`src/rtl/crc_misr_sched.sv`:
```
// Session scheduler for the 32-bit CRC/MISR signature: round-robin grant, seed, compact, check.
// Optional: define MISR_INVERT_EN for the inverted-NOR register form of the signature update.
module crc_misr_sched #(
  parameter int          LEN_W = 16,
  parameter logic [31:0] POLY  = 32'h0000_8409
) (
  input  logic               CK,
  input  logic               RESET,
  input  logic [1:0]         req_valid,
  input  logic [2*LEN_W-1:0] req_len,
  input  logic [31:0]        cfg_seed,
  input  logic [31:0]        gold,
  input  logic [31:0]        din0,
  input  logic [31:0]        din1,
  input  logic [1:0]         din_valid,
  output logic [1:0]         din_ready,
  output logic [1:0]         gnt,
  output logic               busy,
  output logic [31:0]        sig,
  output logic               done,
  output logic               done_id,
  output logic               pass
);

  typedef enum logic [1:0] {IDLE, RUN, CHECK} state_t;

  state_t             state_q, state_d;
  logic [31:0]        sig_q, sig_d;
  logic [LEN_W-1:0]   cnt_q, cnt_d;
  logic [LEN_W-1:0]   len_q, len_d;
  logic               gidx_q, gidx_d;
  logic               last_q, last_d;
  logic               done_id_q, done_id_d;
  logic               pass_q, pass_d;

  logic               pick;
  logic [31:0]        din_g;
  logic               fb;
  logic [31:0]        sh;
  logic [31:0]        misr_next;

  // Bit 0 of the feedback mask is forced: the MSB always wraps into bit 0.
  always_comb begin
    din_g = gidx_q ? din1 : din0;
    fb    = sig_q[31];
    sh    = {sig_q[30:0], 1'b0} ^ ({32{fb}} & {POLY[31:1], 1'b1});
`ifdef MISR_INVERT_EN
    misr_next = ~(sh ^ din_g);
`else
    misr_next = sh ^ din_g;
`endif
    pick = req_valid[0] ? (req_valid[1] & ~last_q) : 1'b1;
  end

  // NOTE: every always_comb target gets a default first so no path leaves it unassigned (no latches).
  always_comb begin
    state_d   = state_q;
    sig_d     = sig_q;
    cnt_d     = cnt_q;
    len_d     = len_q;
    gidx_d    = gidx_q;
    last_d    = last_q;
    done_id_d = done_id_q;
    pass_d    = pass_q;
    gnt       = 2'b00;
    din_ready = 2'b00;
    done      = 1'b0;
    unique case (state_q)
      IDLE: begin
        if (|req_valid) begin
          gidx_d  = pick;
          sig_d   = cfg_seed;
          cnt_d   = '0;
          len_d   = pick ? req_len[2*LEN_W-1:LEN_W] : req_len[LEN_W-1:0];
          state_d = (len_d != '0) ? RUN : CHECK;
        end
      end
      RUN: begin
        gnt[gidx_q]       = 1'b1;
        din_ready[gidx_q] = 1'b1;
        if (din_valid[gidx_q]) begin
          sig_d = misr_next;
          cnt_d = cnt_q + LEN_W'(1);
          if (cnt_q == len_q - LEN_W'(1)) state_d = CHECK;
        end
      end
      CHECK: begin
        done      = 1'b1;
        pass_d    = (sig_q == gold);
        done_id_d = gidx_q;
        last_d    = gidx_q;
        state_d   = IDLE;
      end
      default: state_d = IDLE;
    endcase
  end

  // NOTE: sequential state uses non-blocking assignments so all registers update together.
  // last_q resets to 1 so that requester 0 wins the first contested grant.
  always_ff @(posedge CK or posedge RESET) begin
    if (RESET) begin
      state_q   <= IDLE;
      sig_q     <= '0;
      cnt_q     <= '0;
      len_q     <= '0;
      gidx_q    <= 1'b0;
      last_q    <= 1'b1;
      done_id_q <= 1'b0;
      pass_q    <= 1'b0;
    end else begin
      state_q   <= state_d;
      sig_q     <= sig_d;
      cnt_q     <= cnt_d;
      len_q     <= len_d;
      gidx_q    <= gidx_d;
      last_q    <= last_d;
      done_id_q <= done_id_d;
      pass_q    <= pass_d;
    end
  end

  assign busy    = (state_q != IDLE);
  assign sig     = sig_q;
  assign done_id = done_id_q;
  assign pass    = pass_q;

endmodule

```
`config.mk`:
```
export PLATFORM = ihp-sg13g2
export DESIGN_NAME = crc_misr_sched
export DESIGN_NICKNAME = d
export VERILOG_FILES = /design/src/rtl/crc_misr_sched.sv
export SDC_FILE = /design/constraint.sdc
export NUM_CORES = 1
export LEC_CHECK = 0
export BUFFER_PORTS_ARGS = -buffer_cell sg13g2_buf_2
export CORE_UTILIZATION = 47
export CTS_CLUSTER_SIZE = 5
export DETAILED_ROUTE_END_ITERATION = 12
export GPL_ROUTABILITY_DRIVEN = 0
export PLACE_DENSITY = 0.91
export SLEW_MARGIN = 20
export SYNTH_ARGS = -nofsm -noshare
export SYNTH_HDL_FRONTEND = slang
export SYNTH_SLANG_ARGS = --single-unit
```
`constraint.sdc`:
```
create_clock -name CK -period 1.8 [get_ports CK]
set_clock_uncertainty 0.1 [all_clocks]
set_input_delay 0.27 -clock CK [delete_from_list [all_inputs] [get_ports CK]]
set_output_delay 0.27 -clock CK [all_outputs]
set_load 0.02 [all_outputs]
```
==> flow_metrics.env <==
export IMPL_outcome="finished with violations"
export IMPL_violations="max-fanout violations"
export IMPL_stdcell_area_um2=11000
export IMPL_dieWidth_um=170.9
export IMPL_cts_buffers_inserted=17
export IMPL_metal2_length_um=11530
export IMPL_dp_hpwl_um=19780
export IMPL_clock_sinks=70
export IMPL_ioPinCount=206
export IMPL_antenna_found_initial=0
export IMPL_wl_per_cell_um=32.35
export IMPL_fin_setup_tns_ps=0
export IMPL_groute_usage_overall_pct=10.87
export IMPL_grt_pass1_wl_um=35290
export IMPL_count_of_synthesis_stage_warnings_from_yosys=1
export IMPL_design_final_nets=906
export IMPL_critical_path_max_fanout=7
export IMPL_postCtsHoldBufs=0
export IMPL_pins_over_their_fanout_limit=1
export IMPL_worst_slew_pin_transition_ps=355.7
export IMPL_fraction_of_layout_cells_with_a_size_suffix_above_1_pct=31.55
export IMPL_via_per_inst=6.555
export IMPL_min_period_over_period_pct=92.53
export IMPL_synthesis_instances=510
export IMPL_report_final_hold_viol_count=0
export IMPL_crit_slowest_cell="nand4_1"
export IMPL_place_detailed_instances=721
export IMPL_ctsRootBufferMaster="buf_4"
export IMPL_layout_cells_most_common_list="209 x buf_2, 70 x dfrbpq_1, 67 x mux2_1"
export IMPL_cts_max_level=4
export IMPL_synth_net_count=676
export IMPL_metal3WireLength_um=11240
export IMPL_cts_setup_buffers=0
export IMPL_power_density_cell_area_nw_per_um2=512.7
export IMPL_worst_slew_margin_rel_pct=85.81
export IMPL_clock_latency_ps=330
export IMPL_antennaDiodeCount=0
export IMPL_postSynthAreaPerCell_um2=17.02
export IMPL_final_common_cell="buf_2"
export IMPL_irDropWorstVdd_mv=12.72
export IMPL_coreArea_um2=17910
export IMPL_first_pass_iters=4
export IMPL_drv_cap=0
export IMPL_timing_hold_worst_class="in2reg"
export IMPL_placed_cell_area_um2=10550
export IMPL_synth_simple_area_share_pct=15.30
export IMPL_synthesis_area_um2=8682
export IMPL_clk_path_buf_depth=2
export IMPL_tritoncts_clock_tree="done"
export IMPL_synth_seq_cells=70
export IMPL_dr_total_vias=4903
export IMPL_final_worst_setup_slack_ps=134.5
export IMPL_power_leakage_nw=522.8
export IMPL_grt_max_degree=17
export IMPL_critical_path_top_delay_family="simple AND/OR/NAND/NOR gates"
export IMPL_tapcell_inserted=0
export IMPL_combinational_family_with_the_most_area_after_synthesis="XOR/XNOR gates"
export IMPL_initial_core_util_pct=48.48
export IMPL_dp_worst_setup_slack_ps=186.6
export IMPL_first_global_vias=4789
export IMPL_worstSetupPathType="reg2reg"
export IMPL_synth_compound_area_share_pct=10.60
export IMPL_grt_setup_unrepaired="false"
export IMPL_chipHeight_um=170.9
export IMPL_synth_main_ff_cell="dfrbpq_1"
export IMPL_grt_overflow_total=0
export IMPL_synthToLayoutAreaGrowth_pct=26.65
export IMPL_synth_xor_area_share_pct=15.38
export IMPL_timing_final_crit_period_ps=1665
export IMPL_worst_setup_path_start_kind="register"
export IMPL_slew_viol_final=0
export IMPL_dr_first_iter_drc_count=384
export IMPL_crit_path_cell_trace="nor3_2 > nand4_1 > nor4_1 > nor4_2 > or4_1 > o21ai_1"
export IMPL_clk_pin_slew_worst_setup_hold_paths_ps=30
export IMPL_maximum_clock_frequency_mhz=600.4
export IMPL_muxShareOfSynthArea_pct=14.23
export IMPL_setup_violations_final=0
export IMPL_timing_critical_path_buf_inv=0
export IMPL_fp_row_count=35
export IMPL_cp_data_arrival_time_ps=1760
export IMPL_placement_io_buffers=205
export IMPL_ys_seq_area_share_pct=39.50
export IMPL_layoutNonFillerInstCount=748
export IMPL_postRouteWirelength_um=24200
export IMPL_detail_route_drc_violations=0
export IMPL_synth_cell_type_count=35
export IMPL_antenna_violating_nets_post_route=0
export IMPL_fp_dieArea_um2=29210
export IMPL_timing_critical_path_required_ps=1890
export IMPL_critPathMaxStageDelay_ps=280
export IMPL_wl_metal4_um=1398
export IMPL_cp_end_kind="register"
==> synthesized netlist by cell type (5+ instances only) <==
| master | n | area share, % |
|---|---|---|
| nor4_1 | 20 | 2.5 |
| nor2b_1 | 6 | 0.63 |
| nor2_1 | 32 | 2.7 |
| o21ai_1 | 44 | 4.6 |
| a21oi_1 | 11 | 1.1 |
| buf_2 | 8 | 0.84 |
| nand3_1 | 11 | 1.1 |
| inv_1 | 12 | 0.75 |
| buf_1 | 29 | 2.4 |
| dfrbpq_1 | 70 | 40 |
| nand2b_1 | 5 | 0.52 |
| nand4_1 | 13 | 1.6 |
| a221oi_1 | 5 | 0.84 |
| nand2_1 | 15 | 1.3 |
| nand3b_1 | 5 | 0.73 |
| xnor2_1 | 58 | 9.7 |
| a22oi_1 | 31 | 3.9 |
| and2_1 | 6 | 0.63 |
| xor2_1 | 34 | 5.7 |
| nor3_1 | 6 | 0.63 |
| mux2_1 | 67 | 14 |
==> state kept, by name, indices dropped and copies added (netlist names) <==
name and cells:
cnt_q 16, gidx_q 1, done_id 1, sig 32, last_q 1, len_q 16
state_q 2, pass 1
==> tightest hold or removal path, delay by kind of cell <==
family	cells	cell delay, ps
compound gates	2	100
buf+inv	1	50
==> report_power, final <==
part / internal (mW) / total [mW] / switching (mW)
sequential: 2.59 / 2.98 / 0.384
combinational: 0.737 / 1.52 / 0.787
clock: 0.685 / 1.14 / 0.453
==> routing by layer <==
| layer | vias up | share of wire, % | GRT usage (%) |
|---|---|---|---|
| Metal5 | - | 0.091 | 0 |
| Metal4 | 5 | 5.8 | 0.5156 |
| Metal3 | 227 | 46 | 16.99 |
| Metal2 | 2320 | 48 | 27.08 |
| Metal1 | 2351 | - | - |
==> kinds of logic after synthesis <==
group / Yosys count
AO/OA/AOI/OAI: 92
flip-flops: 70
AND/OR/NAND/NOR: 136
XOR/XNOR: 92
multiplexers: 68
buffers and inverters: 52
==> worst paths after layout <==
path / from / end / slack (ps) / cells after the start
max in group asynchronous: RESET / sig[24] / 940 / 4
min in group asynchronous: RESET / len_q[4] / 180 / 2
min: cfg_seed[18] / sig[18] / 50 / 3
max reg2reg: len_q[1] / state_q[1] / 130 / 6
min reg2reg: last_q / last_q / 190 / 2
max: len_q[1] / state_q[1] / 130 / 6
==> area by class of cell <==
type / instances / area (µm²)
Timing Repair Buffer: 251 / 2234
Sequential cell: 70 / 3429
Fill cell: 851 / 6913
Inverter: 12 / 65.32
Clock buffer: 17 / 391.9
Clock inverter: 10 / 54.43
Multi-Input combinational cell: 388 / 4821
==> metrics by stage <==
stage | hold WS, ps | util, % | power [mW]
after floorplan | 163.2 | - | 3.824
after global placement | 170.8 | 58.90 | 4.379
after detailed placement | 184.7 | 58.90 | 4.454
after CTS | 34.23 | 61.39 | 5.613
after global routing | 30.11 | 61.40 | 5.849
final | 52.97 | 61.40 | 5.638
==> repair_timing <==
action | CTS | global route
resized for setup | 0 | 1
endpoints found under the setup margin | 0 | 2
hold endpoints to repair | 0 | 0
Power figures use the tool's default switching activity.
